==> config.mk <==
export PLATFORM = ihp-sg13g2
export DESIGN_NAME = jtcop_gfxarb_flat
export DESIGN_NICKNAME = d
export VERILOG_FILES = /design/src/rtl/jtcop_gfxarb_pkg.sv /design/src/rtl/jtcop_gfxarb_if.sv /design/src/rtl/jtcop_gfxarb_slot.sv /design/src/rtl/jtcop_gfxarb.sv /design/src/flat_wrapper.sv
export SDC_FILE = /design/constraint.sdc
export NUM_CORES = 1
export LEC_CHECK = 0
export BUFFER_PORTS_ARGS = -buffer_cell sg13g2_buf_2
export CORE_MARGIN = 30
export CORE_UTILIZATION = 30
export DETAILED_ROUTE_END_ITERATION = 12
export SLEW_MARGIN = 20
export SYNTH_ARGS = -nofsm -noshare
export SYNTH_HDL_FRONTEND = slang
export SYNTH_HIERARCHICAL = 1
export SYNTH_SLANG_ARGS = --single-unit
==> constraint.sdc <==
create_clock -name clk -period 1.6 [get_ports clk]
set_input_delay 0.16 -clock clk [delete_from_list [all_inputs] [get_ports clk]]
set_output_delay 0.16 -clock clk [all_outputs]
set_load 0.005 [all_outputs]
==> src/rtl/jtcop_gfxarb_pkg.sv <==
// Shared types and constants for the graphics ROM arbiter.
// Client indices match the order of the per-client cache slots.
package jtcop_gfxarb_pkg;

  typedef enum logic [1:0] {IDLE, WAIT, FILL} state_t;

  localparam int NCL = 4;
  localparam int CAW = 18;
  localparam int DW  = 32;

  localparam logic [1:0] CL_BA0 = 2'd0;
  localparam logic [1:0] CL_BA1 = 2'd1;
  localparam logic [1:0] CL_BA2 = 2'd2;
  localparam logic [1:0] CL_OBJ = 2'd3;

  // Object engine first, then BA2, BA0, BA1.
  function automatic logic [1:0] fixed_pick(input logic [NCL-1:0] pend);
    if (pend[CL_OBJ])      return CL_OBJ;
    else if (pend[CL_BA2]) return CL_BA2;
    else if (pend[CL_BA0]) return CL_BA0;
    else                   return CL_BA1;
  endfunction

endpackage

==> src/rtl/jtcop_gfxarb_if.sv <==
// ROM client ports (BA0..BA2, object) plus the shared memory read port.
// slave = arbiter side, master = video/SDRAM side.
interface jtcop_gfxarb_if #(parameter int MEM_AW = 22);
  logic              b0rom_cs;
  logic [17:0]       b0rom_addr;
  logic [31:0]       b0rom_data;
  logic              b0rom_ok;
  logic              b1rom_cs;
  logic [17:0]       b1rom_addr;
  logic [31:0]       b1rom_data;
  logic              b1rom_ok;
  logic              b2rom_cs;
  logic [17:0]       b2rom_addr;
  logic [31:0]       b2rom_data;
  logic              b2rom_ok;
  logic              orom_cs;
  logic [17:0]       orom_addr;
  logic [31:0]       orom_data;
  logic              orom_ok;
  logic              mem_rd;
  logic [MEM_AW-1:0] mem_addr;
  logic [31:0]       mem_data;
  logic              mem_rdy;

  modport slave (
    input  b0rom_cs, b0rom_addr, b1rom_cs, b1rom_addr,
           b2rom_cs, b2rom_addr, orom_cs, orom_addr,
           mem_data, mem_rdy,
    output b0rom_data, b0rom_ok, b1rom_data, b1rom_ok,
           b2rom_data, b2rom_ok, orom_data, orom_ok,
           mem_rd, mem_addr
  );

  modport master (
    output b0rom_cs, b0rom_addr, b1rom_cs, b1rom_addr,
           b2rom_cs, b2rom_addr, orom_cs, orom_addr,
           mem_data, mem_rdy,
    input  b0rom_data, b0rom_ok, b1rom_data, b1rom_ok,
           b2rom_data, b2rom_ok, orom_data, orom_ok,
           mem_rd, mem_addr
  );
endinterface

==> src/rtl/jtcop_gfxarb_slot.sv <==
// Single-word cache for one ROM client: combinational hit/ok, miss request.
// Filled by the arbiter with the address that was actually read, not the live one.
module jtcop_gfxarb_slot
  import jtcop_gfxarb_pkg::*;
(
  input  logic           clk,
  input  logic           rst,
  input  logic           i_cs,
  input  logic [CAW-1:0] i_addr,
  input  logic           i_busy,
  input  logic           i_fill,
  input  logic [CAW-1:0] i_fill_addr,
  input  logic [DW-1:0]  i_fill_data,
  output logic [DW-1:0]  o_data,
  output logic           o_ok,
  output logic           o_pend
);

  logic [CAW-1:0] r_caddr;
  logic [DW-1:0]  r_cdata;
  logic           r_valid;
  logic           w_hit;

  always_ff @(posedge clk) begin
    if (rst) begin
      r_caddr <= '0;
      r_cdata <= '0;
      r_valid <= 1'b0;
    end else if (i_fill) begin
      r_caddr <= i_fill_addr;
      r_cdata <= i_fill_data;
      r_valid <= 1'b1;
    end
  end

  assign w_hit  = i_cs & r_valid & (i_addr == r_caddr);
  assign o_ok   = w_hit;
  assign o_pend = i_cs & ~w_hit & ~i_busy;
  assign o_data = r_cdata;

endmodule

==> src/rtl/jtcop_gfxarb.sv <==
// Graphics ROM arbiter: four cached clients share one 32-bit read port, one read at a time.
// JTCOP_GFXARB_RR_EN selects round-robin grant; otherwise fixed priority obj > BA2 > BA0 > BA1.
module jtcop_gfxarb
  import jtcop_gfxarb_pkg::*;
#(
  parameter int                MEM_AW = 22,
  parameter logic [MEM_AW-1:0] BASE0  = MEM_AW'(22'h00000),
  parameter logic [MEM_AW-1:0] BASE1  = MEM_AW'(22'h40000),
  parameter logic [MEM_AW-1:0] BASE2  = MEM_AW'(22'h80000),
  parameter logic [MEM_AW-1:0] BASE3  = MEM_AW'(22'hC0000)
)(
  input  logic           clk,
  input  logic           rst,
  jtcop_gfxarb_if.slave  gfx
);

  state_t            r_state, w_state_nxt;
  logic [1:0]        r_gnt, w_gnt;
  logic [CAW-1:0]    r_gaddr;
  logic [MEM_AW-1:0] r_mem_addr, w_mem_addr_nxt;
  logic              w_grant;

  logic [NCL-1:0]    w_cs, w_pend, w_ok, w_fill, w_busy;
  logic [CAW-1:0]    w_addr [NCL];
  logic [DW-1:0]     w_data [NCL];

  assign w_cs = {gfx.orom_cs, gfx.b2rom_cs, gfx.b1rom_cs, gfx.b0rom_cs};
  assign w_addr[CL_BA0] = gfx.b0rom_addr;
  assign w_addr[CL_BA1] = gfx.b1rom_addr;
  assign w_addr[CL_BA2] = gfx.b2rom_addr;
  assign w_addr[CL_OBJ] = gfx.orom_addr;

  for (genvar gi = 0; gi < NCL; gi++) begin : g_slot
    assign w_busy[gi] = (r_state != IDLE) && (r_gnt == 2'(gi));
    jtcop_gfxarb_slot u_slot (
      .clk         (clk),
      .rst         (rst),
      .i_cs        (w_cs[gi]),
      .i_addr      (w_addr[gi]),
      .i_busy      (w_busy[gi]),
      .i_fill      (w_fill[gi]),
      .i_fill_addr (r_gaddr),
      .i_fill_data (gfx.mem_data),
      .o_data      (w_data[gi]),
      .o_ok        (w_ok[gi]),
      .o_pend      (w_pend[gi])
    );
  end

  assign gfx.b0rom_data = w_data[CL_BA0];
  assign gfx.b1rom_data = w_data[CL_BA1];
  assign gfx.b2rom_data = w_data[CL_BA2];
  assign gfx.orom_data  = w_data[CL_OBJ];
  assign gfx.b0rom_ok   = w_ok[CL_BA0];
  assign gfx.b1rom_ok   = w_ok[CL_BA1];
  assign gfx.b2rom_ok   = w_ok[CL_BA2];
  assign gfx.orom_ok    = w_ok[CL_OBJ];

  assign w_grant = (r_state == IDLE) && (|w_pend);

`ifdef JTCOP_GFXARB_RR_EN
  logic [1:0] r_ptr, w_idx;
  logic       w_found;

  always_comb begin
    w_gnt   = r_ptr;
    w_idx   = r_ptr;
    w_found = 1'b0;
    for (int k = 1; k <= NCL; k++) begin
      w_idx = r_ptr + 2'(k);
      if (!w_found && w_pend[w_idx]) begin
        w_gnt   = w_idx;
        w_found = 1'b1;
      end
    end
  end

  always_ff @(posedge clk) begin
    if (rst)          r_ptr <= '0;
    else if (w_grant) r_ptr <= w_gnt;
  end
`else
  assign w_gnt = fixed_pick(w_pend);
`endif

  function automatic logic [MEM_AW-1:0] base_of(input logic [1:0] idx);
    case (idx)
      CL_BA0:  return BASE0;
      CL_BA1:  return BASE1;
      CL_BA2:  return BASE2;
      default: return BASE3;
    endcase
  endfunction

  // Region offset added in MEM_AW bits; overflow wraps silently.
  assign w_mem_addr_nxt = base_of(w_gnt) + MEM_AW'(w_addr[w_gnt]);

  always_comb begin
    w_state_nxt = r_state;
    w_fill      = '0;
    case (r_state)
      IDLE: if (w_grant) w_state_nxt = WAIT;
      WAIT: if (gfx.mem_rdy) begin
        w_fill[r_gnt] = 1'b1;
        w_state_nxt   = FILL;
      end
      FILL:    w_state_nxt = IDLE;
      default: w_state_nxt = IDLE;
    endcase
  end

  always_ff @(posedge clk) begin
    if (rst) begin
      r_state    <= IDLE;
      r_gnt      <= '0;
      r_gaddr    <= '0;
      r_mem_addr <= '0;
    end else begin
      r_state <= w_state_nxt;
      if (w_grant) begin
        r_gnt      <= w_gnt;
        r_gaddr    <= w_addr[w_gnt];
        r_mem_addr <= w_mem_addr_nxt;
      end
    end
  end

  assign gfx.mem_rd   = (r_state == WAIT);
  assign gfx.mem_addr = r_mem_addr;

endmodule

==> src/flat_wrapper.sv <==
// flat-port wrapper written by rule: the top's interface ports become plain ports
module jtcop_gfxarb_flat import jtcop_gfxarb_pkg::*;
#(
  parameter int                MEM_AW = 22,
  parameter logic [MEM_AW-1:0] BASE0  = MEM_AW'(22'h00000),
  parameter logic [MEM_AW-1:0] BASE1  = MEM_AW'(22'h40000),
  parameter logic [MEM_AW-1:0] BASE2  = MEM_AW'(22'h80000),
  parameter logic [MEM_AW-1:0] BASE3  = MEM_AW'(22'hC0000)
)
  (clk, rst, gfx_b0rom_cs, gfx_b0rom_addr, gfx_b1rom_cs, gfx_b1rom_addr, gfx_b2rom_cs, gfx_b2rom_addr, gfx_orom_cs, gfx_orom_addr, gfx_mem_data, gfx_mem_rdy, gfx_b0rom_data, gfx_b0rom_ok, gfx_b1rom_data, gfx_b1rom_ok, gfx_b2rom_data, gfx_b2rom_ok, gfx_orom_data, gfx_orom_ok, gfx_mem_rd, gfx_mem_addr);
  jtcop_gfxarb_if #(.MEM_AW(MEM_AW)) gfx_i ();
  input  logic clk;
  input  logic rst;
  input wire logic [$bits(gfx_i.b0rom_cs)-1:0] gfx_b0rom_cs;
  input wire logic [$bits(gfx_i.b0rom_addr)-1:0] gfx_b0rom_addr;
  input wire logic [$bits(gfx_i.b1rom_cs)-1:0] gfx_b1rom_cs;
  input wire logic [$bits(gfx_i.b1rom_addr)-1:0] gfx_b1rom_addr;
  input wire logic [$bits(gfx_i.b2rom_cs)-1:0] gfx_b2rom_cs;
  input wire logic [$bits(gfx_i.b2rom_addr)-1:0] gfx_b2rom_addr;
  input wire logic [$bits(gfx_i.orom_cs)-1:0] gfx_orom_cs;
  input wire logic [$bits(gfx_i.orom_addr)-1:0] gfx_orom_addr;
  input wire logic [$bits(gfx_i.mem_data)-1:0] gfx_mem_data;
  input wire logic [$bits(gfx_i.mem_rdy)-1:0] gfx_mem_rdy;
  output wire logic [$bits(gfx_i.b0rom_data)-1:0] gfx_b0rom_data;
  output wire logic [$bits(gfx_i.b0rom_ok)-1:0] gfx_b0rom_ok;
  output wire logic [$bits(gfx_i.b1rom_data)-1:0] gfx_b1rom_data;
  output wire logic [$bits(gfx_i.b1rom_ok)-1:0] gfx_b1rom_ok;
  output wire logic [$bits(gfx_i.b2rom_data)-1:0] gfx_b2rom_data;
  output wire logic [$bits(gfx_i.b2rom_ok)-1:0] gfx_b2rom_ok;
  output wire logic [$bits(gfx_i.orom_data)-1:0] gfx_orom_data;
  output wire logic [$bits(gfx_i.orom_ok)-1:0] gfx_orom_ok;
  output wire logic [$bits(gfx_i.mem_rd)-1:0] gfx_mem_rd;
  output wire logic [$bits(gfx_i.mem_addr)-1:0] gfx_mem_addr;
  assign gfx_i.b0rom_cs = gfx_b0rom_cs;
  assign gfx_i.b0rom_addr = gfx_b0rom_addr;
  assign gfx_i.b1rom_cs = gfx_b1rom_cs;
  assign gfx_i.b1rom_addr = gfx_b1rom_addr;
  assign gfx_i.b2rom_cs = gfx_b2rom_cs;
  assign gfx_i.b2rom_addr = gfx_b2rom_addr;
  assign gfx_i.orom_cs = gfx_orom_cs;
  assign gfx_i.orom_addr = gfx_orom_addr;
  assign gfx_i.mem_data = gfx_mem_data;
  assign gfx_i.mem_rdy = gfx_mem_rdy;
  assign gfx_b0rom_data = gfx_i.b0rom_data;
  assign gfx_b0rom_ok = gfx_i.b0rom_ok;
  assign gfx_b1rom_data = gfx_i.b1rom_data;
  assign gfx_b1rom_ok = gfx_i.b1rom_ok;
  assign gfx_b2rom_data = gfx_i.b2rom_data;
  assign gfx_b2rom_ok = gfx_i.b2rom_ok;
  assign gfx_orom_data = gfx_i.orom_data;
  assign gfx_orom_ok = gfx_i.orom_ok;
  assign gfx_mem_rd = gfx_i.mem_rd;
  assign gfx_mem_addr = gfx_i.mem_addr;
  jtcop_gfxarb #(.MEM_AW(MEM_AW), .BASE0(BASE0), .BASE1(BASE1), .BASE2(BASE2), .BASE3(BASE3)) u_core (.clk(clk), .rst(rst), .gfx(gfx_i));
endmodule
==> results of run 1 <==
-- synth_stat cells (all sizes together) --
library cell    n  area, um2
a21oi         238       2210
a221oi         18        261
and2            5       45.4
buf            85        697
dfrbpq        226      11100
inv            29        158
mux2           14        254
nand2         204       1480
nand2b        208       1890
nand3           6       54.4
nand4          16        174
nor2           27        200
nor2b           9       81.6
nor3           11       99.8
nor4            4       43.5
o21ai          19        172
or2             1       9.07
or4             1       14.5
tiehi           5       36.3
tielo           1       7.26
xnor2          72       1050
-- power by group --
group          total [mW]  switching (mW)  internal [mW]
Combinational        1.14           0.630          0.507
Clock                5.18            1.77           3.40
Sequential           8.02           0.137           7.89
Total                14.3            2.54           11.8
-- critical path, cell delays in order, from the launching register on --
cell and delay (ns):
dfrbpq_2 0.19, xnor2_1 0.18, nand4_1 0.17, buf_2 0.12, nor2_2 0.06, a21oi_2 0.08
or4_1 0.24, nand2_2 0.12, buf_8 0.12, a21oi_2 0.03, a221oi_1 0.14
-- stage by stage --
step	setup slack, ns	setup TNS (ns)
after floorplan	0.255	0
after global placement	-0.0567	-0.306
after detailed placement	-0.0811	-0.572
after CTS	-0.0142	-0.0145
after global routing	-0.0686	-0.450
final	-0.00187	-0.00187
-- kinds of logic (layout without fill, tap and decap cells) --
group           count (synthesis)  after routing
mux                            14             14
other cells                     6            228
flops                         226            226
compound gates                275            275
xor+xnor                       72             72
buf+inv                       114            542
simple gates                  492            492
-- state kept, by name, summed over array words and instances, names as in the netlist --
register	cells
u_core/g_slot.u_slot/o_data	128
u_core/g_slot.u_slot/r_caddr	72
u_core/r_gaddr	17
u_core/g_slot.u_slot/r_valid	4
u_core/r_gnt	2
u_core/r_state	2
u_core/gfx.mem_addr	1
-- final timing paths --
path	slack, ns	cells after the start	startpoint	to
setup / recovery	-0.002	10	u_core/g_slot[3].u_slot/r_caddr[7]$_SDFFE_PP0P_	u_core/r_gaddr[11]$_SDFFE_PP0P_
hold / removal	0.07	3	gfx_mem_data[14]	u_core/g_slot[3].u_slot/o_data[14]$_SDFFE_PP0P_
setup reg to reg	-0.002	10	u_core/g_slot[3].u_slot/r_caddr[7]$_SDFFE_PP0P_	u_core/r_gaddr[11]$_SDFFE_PP0P_
hold reg to reg	0.30	2	u_core/g_slot[3].u_slot/o_data[0]$_SDFFE_PP0P_	u_core/g_slot[3].u_slot/o_data[0]$_SDFFE_PP0P_
-- repair_timing --
action / 4_1_cts / 5_1_grt
setup endpoints to repair: 10 / 25
gates resized for setup: 7 / 25
setup buffers: 3 / 12
gates cloned: 0 / 0
pin swaps: 2 / 25
-- area by class of cell --
type	instances	area, um2	share of cell area
sequential	226	11100	0.410
multi-input combinational	853	8150	0.302
inverter	29	158	0.00585
tie	228	1650	0.0613
timing repair buffer	471	4240	0.157
clock buffer	42	1710	0.0633
-- routing by layer --
layer   global-route usage  vias to the layer above  wire length (um)
Metal2               0.173                     4672             30200
Metal5                   0                        -                 0
Metal3               0.120                      202             26500
Metal4            0.000208                        0              1120
Metal1                   -                     5197                 -
==> run_results.csv, run 1 <==
group,metric,value,unit
outcome,outcome,"finished with violations",
outcome,violations,"setup timing",
placement,dp.final_hpwl,47500,um
route,route.detailed.wl_per_inst,31.3,um
finish,final_cell_mix,"buf_2, tiehi, a21oi_1, dfrbpq_1, nand2b_1",
synthesis,post_synth_mux_area_share,0.0127,
route,drc,0,
pwr,pwr_density_cell,531,nW/um2
sta,timing.final.crit_period,1.60,ns
placement,place.gp.congestion,0.586,
floorplanning,boundaryPins,266,
route,drt_first_iter_violations,504,
route,drt-total-wl,57800,um
route,viasPerCell,5.45,
finish,num-nets-final,1958,
placement,numPortBuffers,263,
clock_tree,clk_latency,0.30,ns
sta,drv_fanout,0,
clock_tree,cts_tree,"done",
finish,final_cell_count_no_fill,1849,
finish,finalInstanceArea,27000,um2
clock_tree,ctsHoldBuffers,0,
critical_path,worst-path-max-fanout,8,
floorplanning,die_width,318,um
sta,hold_ws,0.0674,ns
synthesis,post_synthesis_sequential_area_ratio,0.553,
floorplanning,well_tap_cells,0,
pwr,vdd.ir_drop.worst,7.29,mV
synthesis,number_of_distinct_library_cell_variants_in_the_gate_level_netlist_after_synthesis,27,
global_route,vias_in_the_first_global_route,10400,
sta,hold_viol_final,0,
route,route.vias.total,10100,
finish,drive_gt1_frac,0.218,
clock_tree,clockBufferDepth,3,
sta,worst_slew_pin_slew,0.257,ns
sta,fin_ws,-0.00187,ns
synthesis,syn-cell-area,20000,um2
floorplanning,rows,68,
synthesis,synth_seq_cells,226,
sta,rsz_0062_raised_after_global_routing,"yes",
global_route,wire_length_of_the_first_global_routing_pass,82300,um
synthesis,synthSimpleGateAreaFrac,0.205,
floorplanning,floorplan.core_area,66300,um2
clock_tree,cts-root-buf,"buf_8",
sta,final-setup-viol-count,1,
synthesis,synthCells,1199,
sta,slew-limit-headroom,0.898,
placement,dpl.cell_count,1793,
global_route,antenna_found_initial,0,
pwr,total_leakage_power,2590,nW
route,drt-pass1-iter-count,5,
clock_tree,cts_bufs_inserted,38,
synthesis,main_combinational_cell_family_by_area_after_synthesis,"simple AND/OR/NAND/NOR gates",
clock_tree,clk_pin_slew_worst_paths,0.03,ns
sta,post-route-period-util,1.00,
clock_tree,cts_htree_levels,3,
clock_tree,clock_sinks,226,
finish,mostFrequentLayoutCell,"buf_2",
sta,skew,0.00674,ns
floorplanning,initial_utilization,0.302,
floorplanning,design.die.area,101000,um2
critical_path,worst_ep_required_time,1.74,ns
critical_path,critical_path_class,"register to register",
critical_path,crit_path_end_kind,"register",
critical_path,crit_path_start_kind,"register",
floorplanning,chipHeight,318,um
run,maxCapViolCount,0,
synthesis,synth_compound_area_frac,0.132,
global_route,grt_max_degree,9,
sta,final_max_slew_viol_count,0,
route,final_antenna_net_count,0,
placement,dpl_cell_area,25000,um2
global_route,overflow,0,
finish,layout.filler_cells,4108,
pwr,post-layout-total-power,14.3,mW
critical_path,cp.arrival,1.75,ns
finish,num_antenna_cells,0,
synthesis,yosys_warnings,8,
global_route,track_usage,0.0722,
finish,fin_util,0.407,
min_path,worst_hold_path_type,"primary input to register",
synthesis,synthXorXnorAreaFrac,0.0522,
synthesis,synth.avg_cell_area,16.7,um2
sta,clock.fmax,0.624,GHz
finish,area.growth.synth_to_final,34.9,%
Note: power is estimated with default switching activity, not from simulation.
==> run 2, diff against run 1 <==
- CORE_ASPECT_RATIO: unset -> 1.5
==> run 2 against run 1 <==
The flow now finishes without violations. First-iteration DRC count fell by 12%. Register-to-register slack improved by 0.03 ns. Cell area fell by 0.28%. Clock power rose by 9.8%. Sequential power rose by 0.5%. Sequential cell count did not move. Clock skew fell by 0.0013 ns. Combinational power barely moved. Die area rose by 0.63%.
==> run_results.csv, run 2 (synthesis results as in run 1) <==
group,metric,value,unit
clock_tree,cts_tree,"done",
route,drc,0,
finish,mostFrequentLayoutCell,"buf_2",
global_route,grt_max_degree,9,
sta,clock.fmax,0.635,GHz
clock_tree,clock_sinks,226,
clock_tree,cts_bufs_inserted,38,
clock_tree,cts-root-buf,"buf_16",
route,route.detailed.wl_per_inst,32.5,um
sta,final-setup-viol-count,0,
clock_tree,ctsHoldBuffers,0,
critical_path,cp-endpoint,"u_core/r_gaddr[6]$_SDFFE_PP0P_",
global_route,track_usage,0.0742,
critical_path,critical_path_class,"register to register",
placement,place.gp.congestion,0.589,
floorplanning,well_tap_cells,0,
critical_path,reg2regPathDepth,9,
placement,dp.final_hpwl,49400,um
route,viasPerCell,5.52,
sta,final_max_slew_viol_count,0,
floorplanning,design.die.area,102000,um2
clock_tree,clk_pin_slew_worst_paths,0.03,ns
floorplanning,chipHeight,376,um
global_route,overflow,0,
route,drt_first_iter_violations,445,
finish,num-nets-final,1934,
global_route,vias_in_the_first_global_route,10300,
min_path,worst_hold_path_type,"primary input to register",
pwr,vdd.ir_drop.worst,9.44,mV
sta,timing.final.crit_period,1.57,ns
critical_path,crit-reg2reg-launch,"u_core/g_slot[1].u_slot/r_caddr[6]$_SDFFE_PP0P_",
floorplanning,rows,83,
finish,drive_gt1_frac,0.205,
global_route,wire_length_of_the_first_global_routing_pass,82700,um
placement,numPortBuffers,263,
critical_path,cp.arrival,1.70,ns
pwr,pwr_density_cell,552,nW/um2
clock_tree,clockBufferDepth,3,
sta,worst_slew_pin_slew,0.287,ns
route,metal2Wirelength,29000,um
critical_path,rrSetupSlack,0.03,ns
finish,fin_util,0.408,
critical_path,worst_ep_required_time,1.72,ns
global_route,antenna_found_initial,0,
route,dr_wl_metal3,28200,um
route,drt-pass1-iter-count,5,
route,metal4_length,2010,um
critical_path,critical_path.reg2reg.endpoint,"u_core/r_gaddr[6]$_SDFFE_PP0P_",
finish,largest_register_ff_count,128,
critical_path,crit_path_end_kind,"register",
critical_path,worst-path-max-fanout,8,
critical_path,timing.critical_path.from,"u_core/g_slot[1].u_slot/r_caddr[6]$_SDFFE_PP0P_",
finish,final_cell_mix,"buf_2, tiehi, a21oi_1, dfrbpq_1, nand2b_1",
sta,skew,0.00545,ns
route,route.vias.total,10100,
critical_path,crit_path_start_kind,"register",
sta,slew-limit-headroom,0.885,
clock_tree,clk_latency,0.27,ns
route,highest-signal-layer,"Metal5",
floorplanning,initial_utilization,0.303,
pwr,total_leakage_power,2580,nW
sta,totalNegativeSetupSlack,0,ns
outcome,outcome,"complete, no violations",
route,final_antenna_net_count,0,
finish,area.growth.synth_to_final,34.5,%
floorplanning,floorplan.core_area,66000,um2
finish,layout.filler_cells,4113,
floorplanning,boundaryPins,266,
finish,num_antenna_cells,0,
floorplanning,die_width,271,um
run,maxCapViolCount,0,
sta,rsz_0062_raised_after_global_routing,"yes",
route,drt-total-wl,59300,um
clock_tree,cts_htree_levels,3,
sta,drv_fanout,0,
sta,post-route-period-util,0.984,
sta,hold_viol_final,0,
-- run 2: changes by cell type in the layout (fill, tap and decap cells not counted), sizes merged --
cell,change
buf,-24
-- run 2: how the worst min path moves through the flow --
| stage | startpoint | to | slack (ns) | cells after the start |
|---|---|---|---|---|
| after global placement | u_core/g_slot[1].u_slot/o_data[0]$_SDFFE_PP0P_ | u_core/g_slot[1].u_slot/o_data[0]$_SDFFE_PP0P_ | 0.29 | 2 |
| after CTS | gfx_mem_data[6] | u_core/g_slot[2].u_slot/o_data[6]$_SDFFE_PP0P_ | 0.06 | 3 |
| after detailed placement | u_core/g_slot[0].u_slot/o_data[13]$_SDFFE_PP0P_ | u_core/g_slot[0].u_slot/o_data[13]$_SDFFE_PP0P_ | 0.29 | 2 |
| after global routing | gfx_mem_data[6] | u_core/g_slot[0].u_slot/o_data[6]$_SDFFE_PP0P_ | 0.06 | 3 |
| final | gfx_mem_data[22] | u_core/g_slot[2].u_slot/o_data[22]$_SDFFE_PP0P_ | 0.10 | 3 |
| after floorplan | gfx_mem_data[31] | u_core/g_slot[0].u_slot/o_data[31]$_SDFFE_PP0P_ | 0.27 | 2 |
-- run 2: power breakdown --
| group | total (mW) | switching (mW) | internal [mW] |
|---|---|---|---|
| logic | 1.12 | 0.622 | 0.498 |
| registers | 8.06 | 0.169 | 7.89 |
| clock network | 5.69 | 1.87 | 3.82 |
-- run 2: final cells by class --
cell class / count / area, um2 / area share
inverter: 29 / 158 / 0.00586
timing repair buffer: 447 / 4030 / 0.150
sequential: 226 / 11100 / 0.412
tie: 228 / 1650 / 0.0615
multi-input combinational: 853 / 8090 / 0.301
clock buffer: 42 / 1910 / 0.0708
-- run 2: worst max-delay path, cell delays in order (launching register included) --
cell and delay [ns]:
dfrbpq_1 0.20, xnor2_1 0.10, nand4_1 0.21, nor3_1 0.13, a21oi_1 0.11, or4_1 0.24
nand2_2 0.12, buf_2 0.13, a21oi_1 0.05, a221oi_1 0.14
-- run 2: routing by layer --
metal	GRT usage	vias to the layer above
Metal5	0	-
Metal4	0.00213	4
Metal3	0.126	266
Metal2	0.172	4657
Metal1	-	5154
-- run 2: per-stage QoR --
step / instances / worst slack, ns / area, um2 / total power, mW / hold slack, ns
after floorplan: 1421 / 0.255 / 21600 / 8.58 / 0.267
after global placement: 1767 / -0.0873 / 24800 / 9.17 / 0.291
after detailed placement: 1767 / -0.103 / 24800 / 9.19 / 0.293
after CTS: 1809 / 0.00771 / 26700 / 14.9 / 0.0619
after global routing: 1825 / -0.0368 / 26900 / 15.3 / 0.0599
final: 1825 / 0.0263 / 26900 / 14.9 / 0.102
-- run 2: repair_timing --
item	in CTS	in global routing
gates resized for setup	4	19
pin swaps	0	24
setup endpoints to repair	39	40
setup buffers	0	16
